$ cat src/rtl/line_buffer_scheduler_if.sv
// line_buffer_scheduler_if: fill handshake to the framebuffer reader and line/bank signals to the VGA stage.
interface line_buffer_scheduler_if #(parameter int LINE_INDEX_WIDTH = 8);
  logic enable;
  logic frame_start;
  logic line_finished;
  logic fill_ack;
  logic fill_done;
  logic display_bank;
  logic fill_request;
  logic [LINE_INDEX_WIDTH-1:0] fill_line;
  logic fill_bank;
  logic ready;
  logic underrun;
  logic [7:0] underrun_count;
  modport master (
    input  enable, frame_start, line_finished, fill_ack, fill_done,
    output display_bank, fill_request, fill_line, fill_bank, ready, underrun, underrun_count
  );
  modport slave (
    output enable, frame_start, line_finished, fill_ack, fill_done,
    input  display_bank, fill_request, fill_line, fill_bank, ready, underrun, underrun_count
  );
endinterface

$ cat src/rtl/line_buffer_scheduler.sv
// line_buffer_scheduler: ping-pong line buffer sequencing with 2x line doubling and underrun accounting.
module line_buffer_scheduler #(
  parameter int SOURCE_LINES     = 240,
  parameter int LINE_INDEX_WIDTH = 8
) (
  input logic clock,
  input logic reset,
  line_buffer_scheduler_if.master bus
);
  typedef enum logic [1:0] {IDLE, PRELOAD, DISPLAY, DRAIN} state_t;
  localparam logic [LINE_INDEX_WIDTH:0] LINES = (LINE_INDEX_WIDTH+1)'(SOURCE_LINES);
  state_t state_q;
  logic [LINE_INDEX_WIDTH-1:0] src_line_q, fill_line_q;
  logic repeat_q, next_loaded_q, pending_q, discard_q, wait_q;
  logic display_bank_q, fill_request_q, fill_bank_q, ready_q, underrun_q;
  logic [7:0] underrun_count_q;
  logic accept, fill_valid, stale, loaded, more;
  logic [LINE_INDEX_WIDTH:0] next2;
  assign accept     = fill_request_q && bus.fill_ack;
  assign fill_valid = bus.fill_done && pending_q && !discard_q;
  // a fill that will still be in flight after this edge and must be thrown away
  assign stale      = accept || (pending_q && !bus.fill_done);
  assign loaded     = next_loaded_q || fill_valid;
  assign next2      = {1'b0, src_line_q} + (LINE_INDEX_WIDTH+1)'(2);
  assign more       = next2 < LINES;
  assign bus.display_bank   = display_bank_q;
  assign bus.fill_request   = fill_request_q;
  assign bus.fill_line      = fill_line_q;
  assign bus.fill_bank      = fill_bank_q;
  assign bus.ready          = ready_q;
  assign bus.underrun       = underrun_q;
  assign bus.underrun_count = underrun_count_q;
  always_ff @(posedge clock) begin
    if (reset) begin
      state_q          <= IDLE;
      src_line_q       <= '0;
      repeat_q         <= 1'b0;
      next_loaded_q    <= 1'b0;
      pending_q        <= 1'b0;
      discard_q        <= 1'b0;
      wait_q           <= 1'b0;
      display_bank_q   <= 1'b0;
      fill_request_q   <= 1'b0;
      fill_line_q      <= '0;
      fill_bank_q      <= 1'b0;
      ready_q          <= 1'b0;
      underrun_q       <= 1'b0;
      underrun_count_q <= '0;
    end else begin
      underrun_q <= 1'b0;
      if (accept) begin
        fill_request_q <= 1'b0;
        pending_q      <= 1'b1;
      end else if (bus.fill_done && pending_q) begin
        pending_q <= 1'b0;
        discard_q <= 1'b0;
        if (wait_q) begin
          fill_request_q <= 1'b1;
          wait_q         <= 1'b0;
        end
      end
      if (!bus.enable) begin
        state_q        <= IDLE;
        ready_q        <= 1'b0;
        wait_q         <= 1'b0;
        fill_request_q <= 1'b0;
        if (stale) discard_q <= 1'b1;
      end else if (bus.frame_start) begin
        state_q        <= PRELOAD;
        src_line_q     <= '0;
        repeat_q       <= 1'b0;
        display_bank_q <= 1'b0;
        next_loaded_q  <= 1'b0;
        ready_q        <= 1'b0;
        fill_line_q    <= '0;
        fill_bank_q    <= 1'b0;
        fill_request_q <= !stale;
        discard_q      <= stale;
        wait_q         <= stale;
      end else begin
        case (state_q)
          PRELOAD: if (fill_valid) begin
            ready_q       <= 1'b1;
            next_loaded_q <= 1'b0;
            if (SOURCE_LINES > 1) begin
              state_q        <= DISPLAY;
              fill_request_q <= 1'b1;
              fill_line_q    <= LINE_INDEX_WIDTH'(1);
              fill_bank_q    <= !display_bank_q;
            end else state_q <= DRAIN;
          end
          DISPLAY: begin
            if (fill_valid) next_loaded_q <= 1'b1;
            if (bus.line_finished) begin
              repeat_q <= !repeat_q;
              if (repeat_q) begin
                display_bank_q <= !display_bank_q;
                src_line_q     <= src_line_q + LINE_INDEX_WIDTH'(1);
                if (!loaded) begin
                  underrun_q <= 1'b1;
                  if (underrun_count_q != 8'hff) underrun_count_q <= underrun_count_q + 8'd1;
                end
                if (stale) discard_q <= 1'b1;
                // the late line lands in a bank now on screen, so its successor waits for it
                if (more) begin
                  next_loaded_q  <= 1'b0;
                  fill_line_q    <= next2[LINE_INDEX_WIDTH-1:0];
                  fill_bank_q    <= display_bank_q;
                  fill_request_q <= !stale;
                  wait_q         <= stale;
                end else begin
                  state_q        <= DRAIN;
                  fill_request_q <= 1'b0;
                end
              end
            end
          end
          DRAIN: if (bus.line_finished) begin
            repeat_q <= !repeat_q;
            if (repeat_q) begin
              state_q <= IDLE;
              ready_q <= 1'b0;
            end
          end
          default: ;
        endcase
      end
    end
  end
endmodule

$ cat src/flat_wrapper.sv
// flat-port wrapper written by rule: the top's interface ports become plain ports
module line_buffer_scheduler_flat 
#(
  parameter int SOURCE_LINES     = 240,
  parameter int LINE_INDEX_WIDTH = 8
)
  (clock, reset, bus_enable, bus_frame_start, bus_line_finished, bus_fill_ack, bus_fill_done, bus_display_bank, bus_fill_request, bus_fill_line, bus_fill_bank, bus_ready, bus_underrun, bus_underrun_count);
  line_buffer_scheduler_if #(.LINE_INDEX_WIDTH(LINE_INDEX_WIDTH)) bus_i ();
  input logic clock;
  input logic reset;
  input wire logic [$bits(bus_i.enable)-1:0] bus_enable;
  input wire logic [$bits(bus_i.frame_start)-1:0] bus_frame_start;
  input wire logic [$bits(bus_i.line_finished)-1:0] bus_line_finished;
  input wire logic [$bits(bus_i.fill_ack)-1:0] bus_fill_ack;
  input wire logic [$bits(bus_i.fill_done)-1:0] bus_fill_done;
  output wire logic [$bits(bus_i.display_bank)-1:0] bus_display_bank;
  output wire logic [$bits(bus_i.fill_request)-1:0] bus_fill_request;
  output wire logic [$bits(bus_i.fill_line)-1:0] bus_fill_line;
  output wire logic [$bits(bus_i.fill_bank)-1:0] bus_fill_bank;
  output wire logic [$bits(bus_i.ready)-1:0] bus_ready;
  output wire logic [$bits(bus_i.underrun)-1:0] bus_underrun;
  output wire logic [$bits(bus_i.underrun_count)-1:0] bus_underrun_count;
  assign bus_i.enable = bus_enable;
  assign bus_i.frame_start = bus_frame_start;
  assign bus_i.line_finished = bus_line_finished;
  assign bus_i.fill_ack = bus_fill_ack;
  assign bus_i.fill_done = bus_fill_done;
  assign bus_display_bank = bus_i.display_bank;
  assign bus_fill_request = bus_i.fill_request;
  assign bus_fill_line = bus_i.fill_line;
  assign bus_fill_bank = bus_i.fill_bank;
  assign bus_ready = bus_i.ready;
  assign bus_underrun = bus_i.underrun;
  assign bus_underrun_count = bus_i.underrun_count;
  line_buffer_scheduler #(.SOURCE_LINES(SOURCE_LINES), .LINE_INDEX_WIDTH(LINE_INDEX_WIDTH)) u_core (.clock(clock), .reset(reset), .bus(bus_i));
endmodule
$ cat config.mk
export PLATFORM = ihp-sg13g2
export DESIGN_NAME = line_buffer_scheduler_flat
export DESIGN_NICKNAME = d
export VERILOG_FILES = /design/src/rtl/line_buffer_scheduler_if.sv /design/src/rtl/line_buffer_scheduler.sv /design/src/flat_wrapper.sv
export SDC_FILE = /design/constraint.sdc
export NUM_CORES = 1
export LEC_CHECK = 0
export BUFFER_PORTS_ARGS = -buffer_cell sg13g2_buf_1
export CAP_MARGIN = 30
export CELL_PAD_IN_SITES_DETAIL_PLACEMENT = 1
export CELL_PAD_IN_SITES_GLOBAL_PLACEMENT = 2
export CORE_MARGIN = 18
export CORE_UTILIZATION = 42
export DETAILED_ROUTE_END_ITERATION = 12
export PLACE_DENSITY_LB_ADDON = 0.1
export SLEW_MARGIN = 20
export SYNTH_ARGS = -nofsm -noshare
export SYNTH_HDL_FRONTEND = slang
export SYNTH_SLANG_ARGS = --single-unit
$ cat constraint.sdc
create_clock -name clock -period 3.85 [get_ports clock]
set_clock_uncertainty 0.2 [all_clocks]
set_input_delay 0.1925 -clock clock [delete_from_list [all_inputs] [get_ports clock]]
set_output_delay 0.1925 -clock clock [all_outputs]
set_load 0.005 [all_outputs]
==> metrics.yaml, run 1 <==
numPortBuffers: 27
grt_usage: 0.05722
synthFlopType: "dfrbpq_1"
insertion_delay_ns: 0.23
yosys.cell_types.count: 35
synth-seq-cells: 36
drv_fanout: 0
dieWidth_microns: 129.9
path_max_fanout: 8
synthCells: 222
min_from: "bus_line_finished"
cap_violations: 0
vias_per_cell: 5.608
routedWlPerCell_microns: 22.00
cts_hold_buf: 0
worstSetupStartpointType: "register"
die_area_sq_um: 16860
slew_headroom: 0.8241
grt.overflow.total: 0
numCtsBuffers: 9
worstMarginPinSlew_ns: 0.4410
wl_metal4_microns: 84
p_leak_nw: 251.3
drt_iter0_drc: 97
netlist.area_leader.share: 0.4767
hold_class: "input port to register"
yosys-top-cells-area: "dfrbpq_1 (48%), nor2_1 (6.3%), mux2_1 (4.4%), xnor2_1 (3.5%), xor2_1 (3.5%)"
finalCriticalPeriod_ns: 1.625
r2r_start: "u_core.src_line_q[5]"
htree_levels: 3
status: "complete, no violations"
cp_common_cell: "o21ai_1"
areaGrowthSynthToFinish_pct: 14.57
min_period_over_period: 0.4221
grt_max_degree: 9
avgSynthCellArea_sq_um: 16.66
post_cts.repair.setup_buffers: 0
slew_violations: 0
timing.hold.worst_endpoint: "u_core.repeat_q"
cts_resized: 0
ant_nets: 0
metal3_length_mm: 2.913
clock-sinks: 36
crit_chain: "and3_1, o21ai_1, a21o_1, o21ai_1, buf_1, mux2_1"
via_count: 1660
drc: 0
first_pass_iters: 4
ys_seq_area_frac: 0.4767
synth_top_cell_by_area: "dfrbpq_1"
rr_worst_depth: 6
hpwl_mm: 5.144
clock_path_buffers: 2
power.total_uw: 713.1
slowest_stage: "dfrbpq_1"
maxClockFrequency_mhz: 615.3
critical_path_required_ns: 3.76
fp-row-count: 24
drive_above_1_share: 0.05068
hold_viol: 0
worstPathArrival_ns: 1.54
p_per_area_nw_per_um2: 168.2
setup_violations: 0
whs_path_depth: 4
place.gp.congestion: 0.4777
die_y_microns: 129.9
antenna_found_initial: 0
cp_slowest_stage_delay_ns: 0.28
whs_ns: 0.04152
cts_tree: "built"
wirelength_mm: 6.512
yosysWarnings: 1
start_util: 0.4357
reg2reg_setup_slack_ns: 2.22
clk_pin_slew_worst_paths_ns: 0.04
ios: 28
fin_util: 0.4991
root_buffer: "buf_4"
nNetsFinal: 301
design.core.area_sq_um: 8491
antenna_cells: 0
crit_path_end_kind: "register"
wl_metal2_mm: 3.513
r2r-end: "u_core.bus.fill_line[2]"
worst-setup-path-type: "register to register"
nWellTaps: 0
grt_pass1_wl_mm: 10.94
ir_drop_mv: 1.669
setup-tns-final_ns: 0
grt_pass1_vias: 1852
syn_area_sq_um: 3700
rsz0062_at_grt: "false"
-- per-layer routing --
metal,part of all wire,track usage
Metal4,0.013,0
Metal5,0,0
Metal2,0.54,0.1448
Metal3,0.45,0.09085
-- report_power, final --
group | internal [mW] | switching (mW)
Clock | 0.0886 | 0.0875
Sequential | 0.508 | 0.00195
Combinational | 0.00778 | 0.0187
Total | 0.605 | 0.108
-- worst max path at each step --
stage,startpoint,cells after the start,end
after floorplan,u_core.src_line_q[1],7,u_core.bus.fill_line[5]
after global placement,bus_enable,8,u_core.bus.underrun_count[6]
after detailed placement,bus_enable,8,u_core.bus.underrun_count[6]
after CTS,u_core.src_line_q[5],6,u_core.bus.fill_line[2]
after global routing,u_core.src_line_q[5],6,u_core.bus.fill_line[7]
final,u_core.src_line_q[5],6,u_core.bus.fill_line[2]
-- cell usage in the layout (no fill, tap or decap) --
cell type / n
buf_1: 37
dfrbpq_1: 36
tiehi: 36
nor2_1: 32
inv_1: 14
o21ai_1: 12
nor2b_1: 12
a21oi_1: 11
nand2_1: 10
xor2_1: 9
mux2_1: 9
xnor2_1: 9
buf_4: 9
nand4_1: 8
nand3_1: 7
and2_1: 7
and3_1: 4
a21o_1: 4
nor4_1: 4
or2_1: 3
nor3_1: 3
and4_1: 3
a221oi_1: 3
nand2b_1: 2
nand3b_1: 2
or3_1: 2
nor4_2: 2
nand2b_2: 1
nand2_2: 1
nor2_2: 1
a22oi_1: 1
or4_1: 1
nor3_2: 1
-- per-stage QoR --
| step | setup slack, ns | std cells | cell area (sq um) |
|---|---|---|---|
| finish | 2.225 | 296 | 4238 |
| global route | 2.101 | 296 | 4238 |
| floorplan | 2.472 | 257 | 3954 |
| detailed placement | 2.082 | 283 | 4086 |
| global placement | 2.153 | 283 | 4086 |
| CTS | 2.201 | 296 | 4238 |
-- flip-flops by register name (all words and copies together) (netlist names) --
register                   cells
u_core.bus.display_bank        1
u_core.bus.fill_bank           1
u_core.bus.fill_line           8
u_core.bus.fill_request        1
u_core.bus.ready               1
u_core.bus.underrun            1
u_core.bus.underrun_count      8
u_core.discard_q               1
u_core.next_loaded_q           1
u_core.pending_q               1
u_core.repeat_q                1
u_core.src_line_q              8
u_core.state_q                 2
u_core.wait_q                  1
-- critical path: cells and delay by family, from the launching register on --
| family | cells | cell delay (ns) |
|---|---|---|
| compound gates | 3 | 0.41 |
| buf+inv | 1 | 0.23 |
| simple gates | 1 | 0.18 |
| flops | 1 | 0.28 |
| mux | 1 | 0.21 |
-- cell usage after synthesis (8+ instances only) --
| cell | instances |
|---|---|
| xnor2_1 | 9 |
| nand4_1 | 8 |
| dfrbpq_1 | 36 |
| xor2_1 | 9 |
| nor2b_1 | 12 |
| mux2_1 | 9 |
| a21oi_1 | 11 |
| nand2_1 | 10 |
| o21ai_1 | 12 |
| nor2_1 | 32 |
| inv_1 | 10 |
-- cells by family (layout without fill, tap and decap cells) --
family | after synthesis | after routing | synth area share
compound gates | 31 | 31 | 0.08484
xor+xnor | 18 | 18 | 0.07062
buf+inv | 21 | 60 | 0.05150
flops | 36 | 36 | 0.4767
mux | 9 | 9 | 0.04414
other cells | 1 | 36 | 0.001962
simple gates | 106 | 106 | 0.2702
-- area by class of cell --
type | count | area [sq um]
Fill cell | 596 | 4253
Multi-Input combinational cell | 164 | 1738
Clock buffer | 9 | 130.6
Timing Repair Buffer | 37 | 268.5
Inverter | 10 | 54.43
Clock inverter | 4 | 21.77
Tie cell | 36 | 261.3
Sequential cell | 36 | 1764
No activity file was read; power rests on OpenSTA's default activity.
==> inputs of run 2 (changes only) <==
--- a/config.mk
+++ b/config.mk
@@ -10,7 +10,7 @@
 export CELL_PAD_IN_SITES_DETAIL_PLACEMENT = 1
 export CELL_PAD_IN_SITES_GLOBAL_PLACEMENT = 2
 export CORE_MARGIN = 18
-export CORE_UTILIZATION = 42
+export CORE_UTILIZATION = 35
 export DETAILED_ROUTE_END_ITERATION = 12
 export PLACE_DENSITY_LB_ADDON = 0.1
 export SLEW_MARGIN = 20
==> constraint.sdc (replaced) <==
create_clock -name clock -period 1.3 [get_ports clock]
set_clock_uncertainty 0.2 [all_clocks]
set_input_delay 0.065 -clock clock [delete_from_list [all_inputs] [get_ports clock]]
set_output_delay 0.065 -clock clock [all_outputs]
set_load 0.005 [all_outputs]
==> metrics.yaml, run 2 (synthesis results as in run 1) <==
start_util: 0.3682
ios: 28
dieWidth_microns: 138.8
nWellTaps: 0
wirelength_mm: 7.887
cts_tree: "built"
clock-sinks: 36
insertion_delay_ns: 0.23
min_period_over_period: 1.017
grt_pass1_wl_mm: 12.61
slowest_stage: "dfrbpq_2"
p_leak_nw: 302.0
maxClockFrequency_mhz: 756.6
cap_violations: 0
antenna_cells: 0
design.core.area_sq_um: 10050
grt_pass1_vias: 2016
drv_fanout: 0
drive_above_1_share: 0.1243
worstSetupStartpointType: "register"
htree_levels: 3
crit_end: "u_core.bus.underrun_count[6]"
cp.depth: 7
whs_path_depth: 5
routedWlPerCell_microns: 21.79
grt.overflow.total: 0
die_y_microns: 138.8
status: "complete, but fails checks"
setup_violations: 17
grt_usage: 0.05933
die_area_sq_um: 19270
antenna_found_initial: 0
drt_iter0_drc: 95
hpwl_mm: 5.997
p_per_area_nw_per_um2: 450.5
drc: 0
whs_ns: 0.009988
place_inst: 329
worst-setup-path-type: "register to register"
grt_max_degree: 9
crit_path_end_kind: "register"
rsz0062_at_grt: "true"
worstMarginPinSlew_ns: 0.1932
areaGrowthSynthToFinish_pct: 32.42
final_common_cell: "buf_1"
nNetsFinal: 364
cp_top_family: "simple AND/OR/NAND/NOR gates"
r2r_start: "u_core.repeat_q"
multiInputGateArea_sq_um: 1784
violations: "setup timing"
seqCellArea_sq_um: 1773
min_from: "bus_enable"
r2r-end: "u_core.bus.underrun_count[6]"
final_cell_mix: "buf_1 (81), tiehi (36), nor2_1 (32)"
crit_chain: "nand2_2, buf_2, or3_1, buf_8, nor3_2, nand3_1, a221oi_1"
fillers: 742
path_max_fanout: 7
fp-row-count: 26
dp_slack_ns: -0.1031
place.gp.congestion: 0.4555
ant_nets: 0
hold_class: "input port to register"
clock_path_buffers: 2
reg2reg_setup_slack_ns: -0.02
hold_viol: 0
clk_pin_slew_worst_paths_ns: 0.05
power.total_mw: 2.207
fin_cells: 362
cp_slowest_stage_delay_ns: 0.19
numCtsBuffers: 9
root_buffer: "buf_4"
via_count: 1861
crit_start: "u_core.repeat_q"
finalCriticalPeriod_ns: 1.322
fin_ws_ns: -0.02164
first_pass_iters: 4
critical_path_required_ns: 1.19
critical_path_buf_inv_count: 2
worstPathArrival_ns: 1.21
slew_violations: 0
ir_drop_mv: 2.422
slew_headroom: 0.9230
numPortBuffers: 27
vias_per_cell: 5.141
rr_worst_depth: 7
## run 2: area by class of cell
| cell class | instances | area share |
|---|---|---|
| Tie cell | 36 | 0.05333 |
| Clock buffer | 12 | 0.03111 |
| Clock inverter | 4 | 0.004444 |
| Multi-Input combinational cell | 164 | 0.3641 |
| Sequential cell | 36 | 0.3619 |
| Inverter | 10 | 0.01111 |
| Timing Repair Buffer | 100 | 0.1741 |
## run 2: how the worst min path moves through the flow
stage	endpoint	slack, ns
6_report	u_core.repeat_q	0.01
5_1_grt	u_core.repeat_q	0.03
4_1_cts	u_core.repeat_q	0.005
3_5_place_dp	bus_underrun	0.09
3_3_place_gp	bus_underrun	0.09
2_1_floorplan	u_core.state_q[0]	-0.02
## run 2: per-layer routing
metal   track usage  routed length [microns]
Metal2       0.1628                     4599
Metal5            0                        0
Metal3      0.08476                     3194
Metal4            0                       94
## run 2: stage by stage
step / cell area (sq um) / util / TNS [ns]
global route: 4899 / 0.4875 / -1.963
CTS: 4819 / 0.4796 / -0.1804
finish: 4899 / 0.4875 / -0.2055
detailed placement: 4463 / 0.4442 / -0.8798
global placement: 4463 / 0.4442 / -0.3361
floorplan: 3959 / - / -0.1260
## run 2: report_power, final
| group | switching, mW | internal (mW) |
|---|---|---|
| combinational | 0.0670 | 0.0458 |
| clock | 0.296 | 0.289 |
| sequential | 0.00435 | 1.50 |
| total | 0.367 | 1.84 |
## run 2: what timing repair did
| action | 4_1_cts | 5_1_grt |
|---|---|---|
| hold endpoints to repair | 4 | 0 |
| setup buffers | 12 | 6 |
| resized for setup | 7 | 13 |
| hold buffers | 4 | 0 |
| endpoints found under the setup margin | 23 | 29 |
| pin swaps | 11 | 17 |
## run 2: worst min-delay path: cells and delay by family
family                 cells  cell delay [ns]
AND/OR/NAND/NOR            2             0.08
buffers and inverters      2             0.19
XOR/XNOR                   1             0.07
==> inputs of run 3 (changes only) <==
--- a/config.mk
+++ b/config.mk
@@ -10,7 +10,7 @@
 export CELL_PAD_IN_SITES_DETAIL_PLACEMENT = 1
 export CELL_PAD_IN_SITES_GLOBAL_PLACEMENT = 2
 export CORE_MARGIN = 18
-export CORE_UTILIZATION = 35
+export CORE_UTILIZATION = 42
 export DETAILED_ROUTE_END_ITERATION = 12
 export PLACE_DENSITY_LB_ADDON = 0.1
 export SLEW_MARGIN = 20
==> constraint.sdc (replaced) <==
create_clock -name clock -period 1.7 [get_ports clock]
set_clock_uncertainty 0.2 [all_clocks]
set_input_delay 0.085 -clock clock [delete_from_list [all_inputs] [get_ports clock]]
set_output_delay 0.085 -clock clock [all_outputs]
set_load 0.005 [all_outputs]
==> metrics.yaml, run 3 (synthesis results as in run 1) <==
slowest_stage: "dlygate4sd3_1"
fin_ws_ns: 0.1945
place.gp.congestion: 0.4728
clk_pin_slew_worst_paths_ns: 0.05
cts_tree: "built"
setup-tns-final_ns: 0
clkPwrFrac: 0.251
dieWidth_microns: 129.9
fin_util: 0.5212
numCtsBuffers: 9
hold_class: "input port to register"
grt_pass1_wl_mm: 11.41
via_count: 1706
worstMarginPinSlew_ns: 0.3991
status: "complete, no violations"
p_sw_frac: 0.1582
antenna_cells: 0
power.total_mw: 1.638
place_inst: 291
drive_above_1_share: 0.05431
stdcell_area_sq_um: 4425
final_common_cell: "buf_1"
drv_fanout: 0
fp-row-count: 24
comb_power_share: 0.045
ios: 28
root_buffer: "buf_4"
maxClockFrequency_mhz: 664.2
die_area_sq_um: 16860
ir_drop_mv: 2.556
hold_viol: 0
design.core.area_sq_um: 8491
grt.overflow.total: 0
crit_path_end_kind: "register"
areaGrowthSynthToFinish_pct: 19.62
wirelength_mm: 6.841
drc: 0
place_area_sq_um: 4160
routedWlPerCell_microns: 21.86
cap_violations: 0
nNetsFinal: 318
final_cell_mix: "buf_1 (47), dfrbpq_1 (36), tiehi (36)"
worstSetupStartpointType: "input port"
first_pass_iters: 3
whs_ns: 0.02971
crit_chain: "dlygate4sd3_1, buf_1, nand2_1, nor2_2, a21o_1, o21ai_1, buf_8, mux2_1"
dp_slack_ns: 0.2173
insertion_delay_ns: 0.23
worst-setup-path-type: "input port to register"
die_y_microns: 129.9
worstPathArrival_ns: 1.41
setup_violations: 0
cts_resized: 0
slew_violations: 0
hpwl_mm: 5.349
p_leak_nw: 235.8
seqCellArea_sq_um: 1764
nWellTaps: 0
slew_headroom: 0.8408
min_period_over_period: 0.8856
p_int_mw: 1.379
p_sw_uw: 259.1
clock-sinks: 36
multiInputGateArea_sq_um: 1738
rsz0062_at_grt: "false"
numPortBuffers: 27
p_per_area_nw_per_um2: 370.1
cp_slowest_stage_delay_ns: 0.34
fin_cells: 313
htree_levels: 3
grt_pass1_vias: 1899
antenna_found_initial: 0
drt_iter0_drc: 81
finalCriticalPeriod_ns: 1.505
grt_max_degree: 9
vias_per_cell: 5.450
path_max_fanout: 8
critical_path_required_ns: 1.61
grt_usage: 0.06000
p_seq_frac: 0.704
ant_nets: 0
start_util: 0.4357
fillers: 619
clock_path_buffers: 2
run 3: timing repair:
action	4_1_cts	5_1_grt
endpoints found under the setup margin	0	1
hold endpoints to repair	4	0
setup buffers	0	4
hold buffers	5	0
run 3: final cells by class:
type / count / area share
tie cells: 36 / 0.05904
clock inverters: 4 / 0.004920
inverters: 10 / 0.01230
flip-flops and latches: 36 / 0.3985
clock buffers: 9 / 0.02952
multi-input cells: 164 / 0.3928
repair buffers: 54 / 0.1029
run 3: power groups by stage:
stage | Combinational (mW) | Sequential, mW | Clock [mW]
2_1_floorplan | 0.0440 | 1.17 | 0
3_3_place_gp | 0.0646 | 1.17 | 0
3_5_place_dp | 0.0641 | 1.17 | 0
4_1_cts | 0.0704 | 1.15 | 0.422
5_1_grt | 0.0831 | 1.15 | 0.458
6_report | 0.0734 | 1.15 | 0.411
run 3: worst max-delay path, delay by kind of cell:
kind,cells,cell delay [ns]
AO/OA/AOI/OAI,2,0.33
AND/OR/NAND/NOR,2,0.30
multiplexers,1,0.13
buffers and inverters,3,0.57
run 3: metal layers:
layer | GRT usage | routed length, microns | up-vias
Metal5 | 0 | 0 | -
Metal4 | 0 | 41 | 0
Metal3 | 0.09806 | 3207 | 10
Metal2 | 0.1481 | 3592 | 762
Metal1 | - | - | 934
run 3: worst paths after layout:
path | cells after the start | end | from | slack, ns
max | 8 | u_core.bus.fill_line[5] | bus_line_finished | 0.19
min | 4 | u_core.pending_q | bus_fill_done | 0.03
max reg2reg | 6 | u_core.bus.fill_line[5] | u_core.src_line_q[2] | 0.23
min reg2reg | 2 | u_core.wait_q | u_core.wait_q | 0.12
